[src/rtl/instruction_fetch_queue.sv]
// Fetch stage: owns the fetch PC, issues in-order word requests to imem,
// and buffers tagged responses in a small FIFO that drains into the core.
module instruction_fetch_queue #(
    parameter int          DEPTH    = 4,
    parameter logic [31:0] RESET_PC = 32'h0000_0000
) (
    input  logic        clk,
    input  logic        reset,
    output logic        imem_req_valid,
    input  logic        imem_req_ready,
    output logic [31:0] imem_req_addr,
    input  logic        imem_resp_valid,
    input  logic [31:0] imem_resp_data,
    output logic        inst_valid,
    input  logic        inst_ready,
    output logic [31:0] instruction,
    output logic [31:0] inst_pc,
    input  logic        redirect_valid,
    input  logic [31:0] redirect_pc
);

    localparam int AW = $clog2(DEPTH);
    localparam int CW = AW + 1;
    localparam logic [CW:0] LIMIT = (CW+1)'(DEPTH);

    logic [31:0]   fetch_pc;
    logic [CW-1:0] outstanding;
    logic [CW-1:0] discard;
    logic [CW-1:0] count;
    logic [CW-1:0] outstanding_next;
    logic [CW-1:0] discard_next;
    logic [CW-1:0] count_next;
    logic [CW:0]   in_use;

    logic [31:0]   tag_mem [DEPTH];
    logic [AW-1:0] tag_wr;
    logic [AW-1:0] tag_rd;

    logic [31:0]   pc_mem   [DEPTH];
    logic [31:0]   data_mem [DEPTH];
    logic [AW-1:0] wr_ptr;
    logic [AW-1:0] rd_ptr;

    logic req_fire;
    logic resp_fire;
    logic push;
    logic pop;

    // In-flight requests and buffered words share one credit pool,
    // so a response always finds a free FIFO slot.
    assign in_use = {1'b0, outstanding} + {1'b0, count};
    assign imem_req_valid = !reset && !redirect_valid && (in_use < LIMIT);
    assign imem_req_addr = fetch_pc;

    assign req_fire  = imem_req_valid && imem_req_ready;
    assign resp_fire = imem_resp_valid && (outstanding != '0);
    assign push = resp_fire && (discard == '0) && !redirect_valid;

    assign inst_valid  = (count != '0);
    assign pop         = inst_valid && inst_ready;
    assign instruction = data_mem[rd_ptr];
    assign inst_pc     = pc_mem[rd_ptr];

    always_comb begin
        outstanding_next = outstanding + CW'(req_fire) - CW'(resp_fire);
        discard_next     = discard;
        count_next       = count + CW'(push) - CW'(pop);
        if (redirect_valid) begin
            discard_next = outstanding_next;
            count_next   = '0;
        end else if (resp_fire && (discard != '0)) begin
            discard_next = discard - CW'(1);
        end
    end

    always_ff @(posedge clk) begin
        if (reset) begin
            fetch_pc    <= RESET_PC;
            outstanding <= '0;
            discard     <= '0;
            count       <= '0;
            tag_wr      <= '0;
            tag_rd      <= '0;
            wr_ptr      <= '0;
            rd_ptr      <= '0;
            for (int i = 0; i < DEPTH; i++) begin
                tag_mem[i]  <= '0;
                pc_mem[i]   <= '0;
                data_mem[i] <= '0;
            end
        end else begin
            outstanding <= outstanding_next;
            discard     <= discard_next;
            count       <= count_next;

            if (redirect_valid)
                fetch_pc <= redirect_pc & 32'hFFFF_FFFC;
            else if (req_fire)
                fetch_pc <= fetch_pc + 32'd4;

            // Tags stay queued across a redirect; stale ones are
            // retired by the discard count as their responses return.
            if (req_fire) begin
                tag_mem[tag_wr] <= fetch_pc;
                tag_wr          <= tag_wr + AW'(1);
            end
            if (resp_fire)
                tag_rd <= tag_rd + AW'(1);

            if (push) begin
                pc_mem[wr_ptr]   <= tag_mem[tag_rd];
                data_mem[wr_ptr] <= imem_resp_data;
            end

            if (redirect_valid) begin
                wr_ptr <= '0;
                rd_ptr <= '0;
            end else begin
                if (push)
                    wr_ptr <= wr_ptr + AW'(1);
                if (pop)
                    rd_ptr <= rd_ptr + AW'(1);
            end
        end
    end

endmodule

[config.mk]
export PLATFORM = asap7
export DESIGN_NAME = instruction_fetch_queue
export DESIGN_NICKNAME = d
export VERILOG_FILES = /design/src/rtl/instruction_fetch_queue.sv
export SDC_FILE = /design/constraint.sdc
export NUM_CORES = 1
export LEC_CHECK = 0
export BUFFER_PORTS_ARGS = -buffer_cell BUFx2_ASAP7_75t_R
export CAP_MARGIN = 10
export CORE_MARGIN = 0.75
export CORE_UTILIZATION = 39
export CORNER = TC
export DETAILED_ROUTE_END_ITERATION = 8
export GPL_TIMING_DRIVEN = 0
export MAX_ROUTING_LAYER = M5
export SLEW_MARGIN = 15
export SYNTH_ARGS = -nofsm -noshare
export SYNTH_HDL_FRONTEND = slang
export SYNTH_SLANG_ARGS = --single-unit
[constraint.sdc]
# times in ps, capacitances in fF
create_clock -name clk -period 765 [get_ports clk]
set_clock_uncertainty 10 [all_clocks]
set_input_delay 191.25 -clock clk [delete_from_list [all_inputs] [get_ports clk]]
set_output_delay 191.25 -clock clk [all_outputs]
set_load 10 [all_outputs]
[asap7_excerpts/config.mk]
# Some lines of asap7/config.mk
# A value set with ?= is a default, which the design's own settings replace.
export DONT_USE_CELLS          = *x1p*_ASAP7* *xp*_ASAP7*
export DONT_USE_CELLS          += SDF* ICG*
export IO_PLACER_H             ?= M4
export IO_PLACER_V             ?= M5
export MIN_ROUTING_LAYER       ?= M2
export MIN_CLK_ROUTING_LAYER   ?= M4
export MAX_ROUTING_LAYER       ?= M7
[asap7_excerpts/tech.lef]
# Some lines of asap7/lef/asap7_tech_1x_201209.lef
LAYER M1
  TYPE ROUTING ;
  DIRECTION VERTICAL ;
  PITCH 0.036 ;
  WIDTH 0.018 ;
END M1
LAYER M2
  TYPE ROUTING ;
  DIRECTION HORIZONTAL ;
  WIDTH 0.018 ;
  PITCH 0.045 0.036 ;
END M2
LAYER M3
  TYPE ROUTING ;
  DIRECTION VERTICAL ;
  PITCH 0.036 ;
  WIDTH 0.018 ;
END M3
LAYER M4
  TYPE ROUTING ;
  DIRECTION HORIZONTAL ;
  PITCH 0.048 ;
  WIDTH 0.024 ;
END M4
LAYER M5
  TYPE ROUTING ;
  DIRECTION VERTICAL ;
  PITCH 0.048 ;
  WIDTH 0.024 ;
END M5
LAYER M6
  TYPE ROUTING ;
  DIRECTION HORIZONTAL ;
  PITCH 0.064 ;
  WIDTH 0.032 ;
END M6
LAYER M7
  TYPE ROUTING ;
  DIRECTION VERTICAL ;
  PITCH 0.064 ;
  WIDTH 0.032 ;
  TYPE ROUTING ;
  DIRECTION VERTICAL ;
END M7
# Some lines of asap7/lef/asap7sc7p5t_28_R_1x_220121a.lef
SITE asap7sc7p5t
  CLASS CORE ;
  SIZE 0.054 BY 0.270 ;
END asap7sc7p5t
[asap7_excerpts/setRC.tcl]
# Some lines of asap7/setRC.tcl
# kohm/um and fF/um, for estimates until the routed wires are extracted.
set_layer_rc -layer M2 -resistance 4.62311E-02 -capacitance 1.84542E-01
set_layer_rc -layer M3 -resistance 3.63251E-02 -capacitance 1.53955E-01
set_layer_rc -layer M4 -resistance 2.03083E-02 -capacitance 1.89434E-01
set_layer_rc -layer M5 -resistance 1.93005E-02 -capacitance 1.71593E-01
set_layer_rc -layer M6 -resistance 1.18619E-02 -capacitance 1.76146E-01
set_layer_rc -layer M7 -resistance 1.25311E-02 -capacitance 1.47030E-01
set_wire_rc -signal -resistance 3.23151E-02 -capacitance 1.73323E-01
set_wire_rc -clock -resistance 5.13971E-02 -capacitance 1.44549E-01
[asap7_excerpts/cells.lib]
/* Parts of the Liberty data used for synthesis and timing (excerpt, values as in the source). It
   holds, for a selection of cell families, the type with the most instances after synthesis (run
   1). Some cells of the worst setup path after layout (run 1) are included. Some of that path's
   arcs have their delay table, with only the index points near the path's slews and loads. Where
   several tables fit an arc's edges, the slowest sets its delay; tables that set no delay on this
   path are left out. Further tables are examples, with their first few index points only. Units and
   nominal conditions, the same in each file, are given once. Other cells, attributes and tables are
   omitted. */
/* asap7/lib/NLDM/asap7sc7p5t_AO_RVT_TT_nldm_211120.lib.gz */
library (asap7sc7p5t_AO_RVT_TT_nldm_211120) {
  delay_model : table_lookup;
  capacitive_load_unit (1,ff);
  leakage_power_unit : "1pW";
  time_unit : "1ps";
  voltage_unit : "1V";
  nom_temperature : 25;
  nom_voltage : 0.7;
  operating_conditions (PVT_0P7V_25C) {
    process : 1;
    temperature : 25;
    voltage : 0.7;
  }
  lu_table_template (delay_template_7x7_x1) {
    variable_1 : input_net_transition;
    variable_2 : total_output_net_capacitance;
  }
  power_lut_template (power_template_7x7_x1) {
    variable_1 : input_transition_time;
    variable_2 : total_output_net_capacitance;
  }
  cell (AO211x2_ASAP7_75t_R) {
    area : 0.23328;
    pin (Y) {
      direction : output;
      function : "(A1 * A2) + (B) + (C)";
      timing () {
        related_pin : "B";
        timing_sense : positive_unate;
        timing_type : combinational;
        when : "(A1 * !A2 * !C)";
        cell_fall (delay_template_7x7_x1) {
          index_1 ("5, 10, 20");
          index_2 ("5.76, 11.52");
          values ( \
            "32.8475, 42.9282", \
            "34.1446, 44.2243", \
            "36.6378, 46.7245" \
          );
        }
      }
    }
    pin (A1) {
      direction : input;
      capacitance : 0.904652;
    }
    pin (A2) {
      direction : input;
      capacitance : 0.85239;
    }
    pin (B) {
      direction : input;
      capacitance : 0.820134;
    }
    pin (C) {
      direction : input;
      capacitance : 0.859869;
    }
  }
  cell (AO21x1_ASAP7_75t_R) {
    area : 0.08748;
    leakage_power () {
      value : 121.333;
    }
    pin (Y) {
      direction : output;
      function : "(A1 * A2) + (B)";
      internal_power () {
        related_pin : "B";
        when : "(!A1 * !A2)";
        rise_power (power_template_7x7_x1) {
          index_1 ("5, 10");
          index_2 ("0.72, 1.44");
          values ( \
            "0.101072, 0.105126", \
            "0.096912, 0.100737" \
          );
        }
      }
    }
    pin (A1) {
      direction : input;
      capacitance : 0.556025;
    }
    pin (A2) {
      direction : input;
      capacitance : 0.57002;
    }
    pin (B) {
      direction : input;
      capacitance : 0.570737;
    }
  }
}
/* asap7/lib/NLDM/asap7sc7p5t_INVBUF_RVT_TT_nldm_220122.lib.gz */
library (asap7sc7p5t_INVBUF_RVT_TT_nldm_211120) {
  lu_table_template (delay_template_7x7_x1) {
    variable_1 : input_net_transition;
    variable_2 : total_output_net_capacitance;
  }
  cell (BUFx2_ASAP7_75t_R) {
    area : 0.0729;
    leakage_power () {
      value : 136.426;
    }
    pin (Y) {
      direction : output;
      function : "A";
      timing () {
        related_pin : "A";
        timing_sense : positive_unate;
        timing_type : combinational;
        cell_rise (delay_template_7x7_x1) {
          index_1 ("40, 80");
          index_2 ("5.76, 11.52, 23.04");
          values ( \
            "37.1229, 48.6769, 71.4952", \
            "44.615, 56.2311, 79.1033" \
          );
        }
      }
    }
    pin (A) {
      direction : input;
      capacitance : 0.534279;
    }
  }
  cell (INVx1_ASAP7_75t_R) {
    area : 0.04374;
    leakage_power () {
      value : 51.1588;
    }
    pin (Y) {
      direction : output;
      function : "!A";
    }
    pin (A) {
      direction : input;
      capacitance : 0.619928;
    }
  }
  cell (INVx2_ASAP7_75t_R) {
    area : 0.05832;
    pin (Y) {
      direction : output;
      function : "!A";
      timing () {
        related_pin : "A";
        timing_sense : negative_unate;
        timing_type : combinational;
        cell_rise (delay_template_7x7_x1) {
          index_1 ("20, 40, 80");
          index_2 ("5.76, 11.52");
          values ( \
            "20.7805, 32.1129", \
            "27.8112, 39.6002", \
            "38.1003, 53.869" \
          );
        }
      }
    }
    pin (A) {
      direction : input;
      capacitance : 1.19281;
    }
  }
}
/* asap7/lib/NLDM/asap7sc7p5t_OA_RVT_TT_nldm_211120.lib.gz */
library (asap7sc7p5t_OA_RVT_TT_nldm_211120) {
  cell (OAI21x1_ASAP7_75t_R) {
    area : 0.11664;
    leakage_power () {
      value : 140.085;
    }
    pin (Y) {
      direction : output;
      function : "(!A1 * !A2) + (!B)";
    }
    pin (A1) {
      direction : input;
      capacitance : 1.1124;
    }
    pin (A2) {
      direction : input;
      capacitance : 0.952497;
    }
    pin (B) {
      direction : input;
      capacitance : 1.25069;
    }
  }
}
/* asap7/lib/NLDM/asap7sc7p5t_SEQ_RVT_TT_nldm_220123.lib */
library (asap7sc7p5t_SEQ_RVT_TT_nldm_220123) {
  power_lut_template (passive_power_template_7x1) {
    variable_1 : input_transition_time;
  }
  cell (DFFHQNx1_ASAP7_75t_R) {
    area : 0.2916;
    leakage_power () {
      value : 229.737;
    }
    pin (QN) {
      direction : output;
      function : "IQN";
    }
    pin (CLK) {
      direction : input;
      capacitance : 0.474736;
      internal_power () {
        when : "(!D * !QN)";
        fall_power (passive_power_template_7x1) {
          index_1 ("5, 10");
          values ( \
            "0.573837, 0.570405" \
          );
        }
      }
    }
    pin (D) {
      direction : input;
      capacitance : 0.558822;
    }
    ff (IQN,IQNN) {
      clocked_on : "CLK";
      next_state : "!D";
    }
  }
}
/* asap7/lib/NLDM/asap7sc7p5t_SIMPLE_RVT_TT_nldm_211120.lib.gz */
library (asap7sc7p5t_SIMPLE_RVT_TT_nldm_211120) {
  lu_table_template (delay_template_7x7_x1) {
    variable_1 : input_net_transition;
    variable_2 : total_output_net_capacitance;
  }
  cell (OR2x2_ASAP7_75t_R) {
    area : 0.08748;
    pin (Y) {
      direction : output;
      function : "(A) + (B)";
      timing () {
        related_pin : "B";
        timing_sense : positive_unate;
        timing_type : combinational;
        cell_fall (delay_template_7x7_x1) {
          index_1 ("40, 80, 160");
          index_2 ("1.44, 2.88, 5.76");
          values ( \
            "33.2661, 36.7419, 42.4701", \
            "41.655, 45.286, 51.1951", \
            "53.1033, 57.0376, 63.2255" \
          );
        }
      }
    }
    pin (A) {
      direction : input;
      capacitance : 0.506717;
    }
    pin (B) {
      direction : input;
      capacitance : 0.520764;
    }
  }
}
# ---- Cells and area after synthesis (run 1), for the excerpt's cell types
# lib_cell n area_um2
set synth_cell_usage {}
lappend synth_cell_usage {DFFHQNx1 419 122.180}
lappend synth_cell_usage {INVx1 327 14.303}
lappend synth_cell_usage {AO21x1 271 23.707}
lappend synth_cell_usage {BUFx2 218 15.892}
lappend synth_cell_usage {OAI21x1 163 19.012}
lappend synth_cell_usage {OR2x2 9 0.787}
lappend synth_cell_usage {AO211x2 1 0.233}
lappend synth_cell_usage {INVx2 1 0.058}
lappend synth_cell_usage {{other types (31)} 914 93.254}
lappend synth_cell_usage {{all cells} 2323 289.428}

# ---- Worst setup path after layout (run 1), arc by arc
# With extracted wires. A load is pins plus wire; the timer also models wire resistance, so a delay can differ from the table's value at that load.
dict set report layout_path_start {
  path_kind {in2out}
  port_arrival_ps 191.2
}
# lib_cell pins edges wire_delay_in_ps input_slew_ps output_load_fF arc_delay_ps
set layout_path_arcs {}
lappend layout_path_arcs {BUFx2 {A -> Y} {fall -> fall} 0.0 0.1 11.63 33.2}
lappend layout_path_arcs {OR2x2 {B -> Y} {fall -> fall} 1.4 47.4 1.25 34.3}
lappend layout_path_arcs {AO211x2 {B -> Y} {fall -> fall} 0.2 11.6 7.96 36.8}
lappend layout_path_arcs {INVx2 {A -> Y} {fall -> rise} 3.3 36.8 7.48 29.8}
lappend layout_path_arcs {BUFx2 {A -> Y} {rise -> rise} 0.6 40.6 8.12 40.5}
lappend layout_path_arcs {BUFx2 {A -> Y} {rise -> rise} 3.2 43.4 10.26 46.3}
dict set report layout_path_end {
  arrival_ps 422.0
  t_required_ps 563.8
  path_slack_ps 141.8
}

==> results_dict.tcl, run 1 <==
set metrics [dict create \
    pre_cts_slack_ps 146 \
    cts_buffers 24 \
    first_iter_violations 528 \
    syn-cell-area_um2 289 \
    core_um2 735 \
    hold_path_class "register to register" \
    final_area_um2 319 \
    report.final.hold_viol_count 0 \
    grt_first_pass_wirelength_um 11500 \
    reg2reg_slack_ps 314 \
    synth_area_leaders "DFFHQNx1 42%, AO21x1 8.2%, OAI21x1 6.6%, OA211x2 6.0%, BUFx2 5.5%" \
    drive_above_1_share_pct 27.8 \
    cap_violations 0 \
    cts_max_level 1 \
    min_to "tag_mem[3][29]$_DFFE_PP_" \
    synth_top_flop_cell "DFFHQNx1" \
    cp.arrival_ps 422 \
    grt_start_max_net_pins 25 \
    start_util_pct 39.4 \
    area_delta_synth_final_pct 10.3 \
    syn_area_per_cell_um2 0.125 \
    fin_tns_setup_ps 0 \
    drc_errors 0 \
    worst_slew_pin_slew_ps 96.7 \
    worst_ep_required_time_ps 564 \
    setup_slack_ps 142 \
    via_per_inst 7.88 \
    grt_pass1_vias 19600 \
    post-cts-setup-buffers 0 \
    ys_types 39 \
    core.rowCount 100 \
    grt_setup_unrepaired "false" \
    firstDrtPassIters 6 \
    power_density_nw_per_um2 4530 \
    clkTransAtPathRegs_ps 17 \
    hold_depth 2 \
    gp_congestion 0.644 \
    path_max_fanout 10 \
    io_buffers 159 \
    cts_tree "built" \
    overflow 0 \
    fmax_ghz 1.60 \
    drv_slew 0 \
    clk_path_buf_depth 3 \
    ir_drop_mv 2.61 \
    ys_async_sr_fraction_pct 0 \
    p_leak_nw 320 \
    critPathLaunchType "input pin" \
    vias 21900 \
    fin_crit_ps 623 \
    r2r-end "count[2]$_SDFF_PP0_" \
    synth.top_cell.area_share_pct 42.2 \
    hold_ws_ps 52.5 \
    grt_usage_pct 14.4 \
    place_area_um2 308 \
    io_pins 168 \
    num_antenna_cells 0 \
    ys_warn_count 1 \
    syn-instance-count 2323 \
    wl_um 7860 \
    ff2ff_path_depth 10 \
    min_from "tag_mem[3][29]$_DFFE_PP_" \
    ant_nets 0 \
    ctsHoldBuffers 0 \
    ys_ff_latch 419 \
    critical_path_class "input pin to output pin" \
    post-route-period-util_pct 81.5 \
    synth.yosys.seq_area_share_pct 42.2 \
    status "finished, final reports clean" \
    clk-insertion-delay-late_ps 100 \
    root_buffer "BUFx8" \
    synth.largest_area_cell "DFFHQNx1" \
    cts_num_sinks 419 \
    crit_path_end_kind "output pin" \
    die_area_um2 826 \
    max-slew-margin-rel_pct 69.8 \
    cts-resized-gates 0 \
    fp.dieW_um 28.7 \
    die_height_um 28.7 \
    post-dp-hpwl_um 5800 \
    wl_per_cell_um 2.83 \
    num-nets-final 2583 \
    setup_viol 0 \
    r2r_start "outstanding[1]$_SDFF_PP0_" \
]
[routing by layer]
metal	vias to the layer above	GRT usage (%)	share of wire [%]	wire length, µm
M1	8275	-	-	-
M2	12100	26.5	39	3070
M3	1385	23.1	49	3830
M4	175	2.38	9.7	760
M5	0	1.83	2.7	211
M6	0	-	0	0
M7	-	-	0	0
[critical path, stage by stage]
cell and delay [ps]:
BUFx2 33, OR2x2 34, AO211x2 37, INVx2 30
BUFx2 41, BUFx2 46
[Yosys cell counts, types with 4 or more instances]
master    number
XOR2x2         4
AND2x2        16
AND3x1        83
AO32x1        70
OR5x1          5
OA21x2        76
AO221x1        8
INVx1        327
NAND2x1      120
OA211x2      150
OR3x1        149
BUFx6f         4
OR4x1         16
NOR2x1       111
AO21x1       271
OR2x2          9
XNOR2x2        6
AND5x1         8
AOI21x1        5
OAI21x1      163
BUFx2        218
AO22x1        50
AND4x1         8
DFFHQNx1     419
BUFx3          8
[sequential cells by signal (all words and copies together) (netlist names), named ones only]
register / cells
data_mem: 128
pc_mem: 120
tag_mem: 120
imem_req_addr: 30
count: 3
discard: 3
outstanding: 3
rd_ptr: 2
tag_rd: 2
tag_wr: 2
wr_ptr: 2
[kinds of logic after synthesis]
group | Yosys count | synth area share (%)
buffers and inverters | 559 | 10.9
AO/OA/AOI/OAI | 799 | 29.6
XOR/XNOR | 12 | 0.675
AND/OR/NAND/NOR | 530 | 16.4
adder cells (fa/ha/maj) | 3 | 0.186
other | 1 | 0.0151
flip-flops | 419 | 42.2
[power by group]
part	switching (mW)	internal (mW)	total (mW)
registers	0.0112	0.678	0.689
logic	0.159	0.0792	0.238
clock network	0.238	0.280	0.518
total	0.408	1.04	1.45
[final cells by class]
type	instances	area (µm²)
clock inverters	9	0.758
well taps	251	7.32
inverters	328	14.4
tie cells	4	0.175
plain buffers	231	17.3
flip-flops and latches	419	122
repair buffers	159	11.6
multi-input cells	1344	136
fillers	3710	416
clock buffers	35	9.93
[cells in the final DEF, fill, tap and decap left out, types with 2 or more instances in the layout]
cell	count
BUFx2	378
INVx1	327
AOI21x1	5
BUFx6f	4
BUFx8	3
BUFx16f	22
BUFx4f	4
OAI21x1	163
AO32x1	70
XNOR2x1	2
FAx1	2
DFFHQNx1	419
AO22x1	50
INVx5	2
AND4x1	8
INVx3	6
BUFx10	3
OR2x2	9
AND3x1	83
NAND2x1	120
TIELOx1	4
XNOR2x2	6
AO221x1	8
AND5x1	8
BUFx24	3
AO21x1	271
OR4x1	16
OA31x2	2
OR5x1	5
AND2x2	16
OA21x2	76
NOR3x1	2
BUFx3	8
OR3x1	149
XOR2x2	4
NAND3x1	2
OA211x2	150
NOR2x1	111
[through the flow]
stage | cells | utilization (%) | total power [mW]
after global placement | 2736 | 42.0 | 0.948
final | 2780 | 43.4 | 1.45
after CTS | 2780 | 43.4 | 1.45
after floorplan | 2326 | - | 0.894
after global routing | 2780 | 43.4 | 1.47
after detailed placement | 2736 | 42.0 | 0.949
[how the worst max path moves through the flow]
stage | end | from
2_1_floorplan | imem_req_valid | reset
3_3_place_gp | imem_req_valid | reset
3_5_place_dp | imem_req_valid | reset
4_1_cts | imem_req_valid | reset
5_1_grt | imem_req_valid | reset
6_report | imem_req_valid | reset
(Power assumes the default switching activity.)
==> run 2, diff against run 1 <==
Clock period 765 ps to 515 ps, I/O delays scaled along.
==> run 2 against run 1 <==
Sequential power increased by 48%. Worst hold slack got worse by 12 ps. Register-to-register slack got worse by 250 ps. Die area unchanged. Power increased by 48%. Global-route usage unchanged. Critical endpoint is now inst_pc[20]. Flip-flop and latch count unchanged. Combinational power increased by 49%. Largest cell class unchanged. Cell count about the same. Wire length about the same.
==> results_dict.tcl, run 2 (synthesis results as in run 1) <==
set metrics [dict create \
    reg_top3 "data_mem: 128 flops, pc_mem: 120 flops, tag_mem: 120 flops" \
    largest_reg_flops 128 \
    path_cells "BUFx2 -> BUFx2 -> BUFx2 -> OA211x2 -> AO21x1 -> BUFx2" \
    wl_m4_um 729 \
    reg2reg_slack_ps 65 \
    die_height_um 28.7 \
    firstDrtPassIters 6 \
    setup_slack_ps 14.9 \
    grt_usage_pct 14.4 \
    crit_path_top_delay_cell "DFFHQNx1" \
    setup_viol 0 \
    min_from "redirect_pc[10]" \
    cts_num_sinks 419 \
    dp.cells 2736 \
    p_leak_nw 321 \
    fin_tns_setup_ps 0 \
    io_buffers 159 \
    pre_cts_slack_ps -29.5 \
    fmax_ghz 2.00 \
    overflow 0 \
    cts_tree "built" \
    area_delta_synth_final_pct 10.4 \
    post-dp-hpwl_um 5800 \
    post-cts-setup-buffers 0 \
    report.final.hold_viol_count 0 \
    path_max_fanout 10 \
    worst_slew_pin_slew_ps 99.2 \
    cp.arrival_ps 361 \
    min_to "imem_req_addr[10]$_SDFFE_PP0P_" \
    m3_length_um 3840 \
    critical_path_class "register to output pin" \
    fp.dieW_um 28.7 \
    clk-insertion-delay-late_ps 98 \
    cap_violations 0 \
    layout_common_cells "419 x DFFHQNx1, 363 x BUFx2, 326 x INVx1" \
    final_common_cell "DFFHQNx1" \
    critPathLaunchType "register" \
    core.rowCount 100 \
    wl_per_cell_um 2.83 \
    drive_above_1_share_pct 27.8 \
    instances_no_fill 2779 \
    num-nets-final 2582 \
    start_util_pct 39.4 \
    r2r-end "count[2]$_SDFF_PP0_" \
    critPathMaxStageDelay_ps 50 \
    max-slew-margin-rel_pct 69.0 \
    gp_congestion 0.644 \
    ctsHoldBuffers 0 \
    top_register "data_mem" \
    hold_depth 2 \
    wl_m2_um 3100 \
    status "finished, final reports clean" \
    core_um2 735 \
    clk_path_buf_depth 3 \
    ir_drop_mv 3.85 \
    grt_setup_unrepaired "false" \
    cpMostUsedCell "BUFx2" \
    hold_ws_ps 40.1 \
    drc_errors 0 \
    die_area_um2 826 \
    cts_buffers 24 \
    num_antenna_cells 0 \
    root_buffer "BUFx8" \
    wl_um 7870 \
    grt_start_max_net_pins 25 \
    fin_crit_ps 500 \
    first_iter_violations 507 \
    ant_nets 0 \
    vias 22000 \
    ff2ff_path_depth 10 \
    grt_pass1_vias 19600 \
    crit_path_end_kind "output pin" \
    power_density_nw_per_um2 6720 \
    worst_ep_required_time_ps 376 \
    post-route-period-util_pct 97.1 \
    hold_path_class "input pin to register" \
    via_per_inst 7.90 \
    grt_first_pass_wirelength_um 11500 \
    clkTransAtPathRegs_ps 19 \
    cts_max_level 1 \
    io_pins 168 \
    drv_slew 0 \
    r2r_start "outstanding[1]$_SDFF_PP0_" \
]
[run 2: changes by cell type in the layout (fill, tap and decap cells not counted)]
cell | before | now
BUFx2 | 378 | 363
INVx3 | 6 | 7
INVx1 | 327 | 326
BUFx4f | 4 | 7
BUFx3 | 8 | 19
[run 2: metal layers]
metal / GRT usage, % / part of all wire (%)
M3: 23.1 / 49
M2: 26.5 / 39
M7: - / 0
M4: 2.38 / 9.3
M5: 1.83 / 2.6
M6: - / 0
[run 2: area by class of cell]
| type | count | area, µm² |
|---|---|---|
| Inverter | 328 | 14.4 |
| Multi-Input combinational cell | 1344 | 136 |
| Clock buffer | 35 | 9.93 |
| Fill cell | 3712 | 415 |
| Sequential cell | 419 | 122 |
| Tie cell | 4 | 0.175 |
| Timing Repair Buffer | 159 | 11.6 |
| Buffer | 230 | 17.5 |
| Clock inverter | 9 | 0.758 |
| Tap cell | 251 | 7.32 |
[run 2: where the power goes]
group / internal, mW / switching, mW / leakage (nW)
Combinational: 0.118 / 0.236 / 213
Clock: 0.415 / 0.353 / 16.4
Sequential: 1.01 / 0.0168 / 91.9
[run 2: timing repair]
action                     in CTS  in global routing
setup endpoints to repair      61                 63
pin swaps                       0                  1
gates cloned                    0                  0
gates resized for setup         4                 15
[run 2: through the flow]
stage / utilization [%] / instance area [µm²] / power [mW]
finish: 43.5 / 319 / 2.15
global route: 43.5 / 319 / 2.19
CTS: 43.4 / 319 / 2.15
detailed placement: 42.0 / 308 / 1.41
global placement: 42.0 / 308 / 1.41
floorplan: - / 290 / 1.33
[run 2: worst max path at each step]
stage | start | end | cells after the start
2_1_floorplan | reset | discard[1]$_SDFFE_PP0P_ | 10
3_3_place_gp | redirect_valid | count[2]$_SDFF_PP0_ | 11
3_5_place_dp | redirect_valid | count[2]$_SDFF_PP0_ | 11
4_1_cts | register | instruction[15] | 7
5_1_grt | register | inst_pc[18] | 6
6_report | register | inst_pc[20] | 6
[run 2: critical path: cells and delay by family, from the launching register on]
family                 cells  cell delay [ps]
AO/OA/AOI/OAI              2               66
buffers and inverters      4              143
flip-flops                 1               50
==> run 3, diff against run 2 <==
Settings changed: CELL_PAD_IN_SITES_DETAIL_PLACEMENT set to 0, CELL_PAD_IN_SITES_GLOBAL_PLACEMENT set to 1, MAX_ROUTING_LAYER M5 to not set, PLACE_DENSITY_LB_ADDON set to 0.1.
==> run 3 against run 2 <==
Die area stayed put. Sequential power hardly changed. Non-clock buffer count stayed put. Core utilization is 0.065 points higher. Critical endpoint is now inst_pc[10]. Critical path type unchanged. Count of clock-buffer cells in the layout is 1 higher. Register-to-register slack better by 4 ps. Sequential share of layout area is 0.058 points lower. Flip-flop and latch count stayed put. Setup slack worse by 1.3 ps. Global-route usage is 2.8 points lower.
==> results_dict.tcl, run 3 (synthesis results as in run 1) <==
set metrics [dict create \
    core_um2 735 \
    vias 21900 \
    reg2reg_slack_ps 69 \
    clkTransAtPathRegs_ps 17 \
    cap_violations 0 \
    ant_nets 0 \
    power_mw 2.16 \
    r2r-end "count[2]$_SDFF_PP0_" \
    grt_setup_unrepaired "false" \
    grt_start_max_net_pins 25 \
    cts_num_sinks 419 \
    fp.dieW_um 28.7 \
    io_pins 168 \
    area_delta_synth_final_pct 10.5 \
    post-route-period-util_pct 97.4 \
    place_area_um2 308 \
    report.final.hold_viol_count 0 \
    start_util_pct 39.4 \
    ir_drop_mv 3.97 \
    critPathBufInv 4 \
    critPathMaxStageDelay_ps 48 \
    fin_crit_ps 501 \
    gp_congestion 0.567 \
    critPathLaunchType "register" \
    status "finished, final reports clean" \
    setup_viol 0 \
    cpMostUsedCell "BUFx2" \
    reg_top3 "data_mem: 128 flops, pc_mem: 120 flops, tag_mem: 120 flops" \
    grt_pass1_vias 19300 \
    drv_slew 0 \
    drive_above_1_share_pct 27.7 \
    first_iter_violations 495 \
    p_leak_nw 321 \
    wl_per_cell_um 2.97 \
    worst_ep_required_time_ps 376 \
    core.rowCount 100 \
    largest_reg_flops 128 \
    num-nets-final 2583 \
    crit_path_end_kind "output pin" \
    die_height_um 28.7 \
    grt_first_pass_wirelength_um 11900 \
    cp.arrival_ps 363 \
    power_density_nw_per_um2 6760 \
    final_area_um2 320 \
    worst_slew_pin_slew_ps 90.1 \
    dp.cells 2736 \
    instances_no_fill 2778 \
    min_to "imem_req_addr[10]$_SDFFE_PP0P_" \
    path_max_fanout 10 \
    num_antenna_cells 0 \
    grt_usage_pct 11.7 \
    final_common_cell "DFFHQNx1" \
    path_cells "BUFx2 -> BUFx2 -> BUFx2 -> OA211x2 -> AO21x1 -> BUFx2" \
    cts_tree "built" \
    overflow 0 \
    post-dp-hpwl_um 6000 \
    firstDrtPassIters 4 \
    fmax_ghz 1.99 \
    drc_errors 0 \
    die_area_um2 826 \
    io_buffers 159 \
    ff2ff_path_depth 10 \
    layout_common_cells "419 x DFFHQNx1, 364 x BUFx2, 326 x INVx1" \
    clk-insertion-delay-late_ps 100 \
    cts_max_level 1 \
    r2r_start "outstanding[1]$_SDFF_PP0_" \
    root_buffer "BUFx8" \
    critical_path_class "register to output pin" \
    wl_um 8260 \
    clk_path_buf_depth 3 \
    min_from "redirect_pc[10]" \
    via_per_inst 7.87 \
    hold_depth 2 \
    crit_path_top_delay_cell "DFFHQNx1" \
    hold_path_class "input pin to register" \
    top_register "data_mem" \
    max-slew-margin-rel_pct 71.9 \
    fillers 3838 \
    cts_buffers 25 \
    path_delay_family "buffers and inverters" \
]
## run 3: cell count changes in the layout (fill, tap and decap cells not counted)
| cell | before | now |
|---|---|---|
| CKINVDCx5p33 | 0 | 2 |
| BUFx4f | 7 | 9 |
| BUFx3 | 19 | 17 |
| BUFx2 | 363 | 364 |
| INVx3 | 7 | 3 |
## run 3: cell type report
| class | instances | area, µm² | share of cell area [%] |
|---|---|---|---|
| clock inverters | 7 | 1.11 | 0.346 |
| plain buffers | 230 | 17.5 | 5.47 |
| multi-input cells | 1344 | 136 | 42.4 |
| clock buffers | 36 | 10.0 | 3.14 |
| well taps | 251 | 7.32 | 2.29 |
| tie cells | 4 | 0.175 | 0.0547 |
| repair buffers | 159 | 11.6 | 3.63 |
| inverters | 328 | 14.4 | 4.50 |
| flip-flops and latches | 419 | 122 | 38.2 |
## run 3: how the worst max path moves through the flow
stage,from,endpoint,slack [ps],cells past startpoint
after CTS,register,instruction[5],1,7
after global placement,redirect_valid,count[2]$_SDFF_PP0_,-30,11
after detailed placement,redirect_valid,count[2]$_SDFF_PP0_,-32,11
after global routing,register,instruction[5],3,7
final,register,inst_pc[10],14,6
after floorplan,reset,discard[1]$_SDFFE_PP0P_,35,10
## run 3: power breakdown
| part | internal, mW | switching, mW |
|---|---|---|
| sequential | 1.01 | 0.0166 |
| combinational | 0.118 | 0.238 |
| clock | 0.419 | 0.364 |
## run 3: routing by layer
metal | routed length [µm] | up-vias | track usage, %
M1 | - | 8272 | -
M5 | 150 | 2 | 1.43
M6 | 0 | 0 | 0
M7 | 0 | - | 0
M2 | 3430 | 12300 | 28.8
M4 | 653 | 128 | 2.13
M3 | 4030 | 1140 | 24.1
## run 3: timing repair
item | in CTS | in global routing
pin swaps | 0 | 1
gates resized for setup | 9 | 10
setup endpoints to repair | 61 | 60
hold buffers | 0 | 0
setup buffers | 0 | 0
## run 3: worst register-to-register path, stage by stage (launching register included)
cell,delay (ps)
DFFHQNx1,62
BUFx3,32
NAND3x1,26
AND5x1,69
BUFx2,51
BUFx2,44
NOR2x1,28
FAx1,31
XOR2x2,33
XNOR2x2,28
AND2x2,19
## run 3: metrics by stage
step | hold slack [ps] | utilization [%] | setup slack (ps) | TNS [ps]
6_report | 40.9 | 43.5 | 13.6 | 0
5_1_grt | 37.3 | 43.5 | 2.57 | 0
4_1_cts | 35.0 | 43.5 | 1.35 | 0
3_5_place_dp | 52.5 | 42.0 | -31.8 | -31.8
3_3_place_gp | 52.7 | 42.0 | -29.9 | -29.9
2_1_floorplan | 51.3 | - | 35.2 | 0
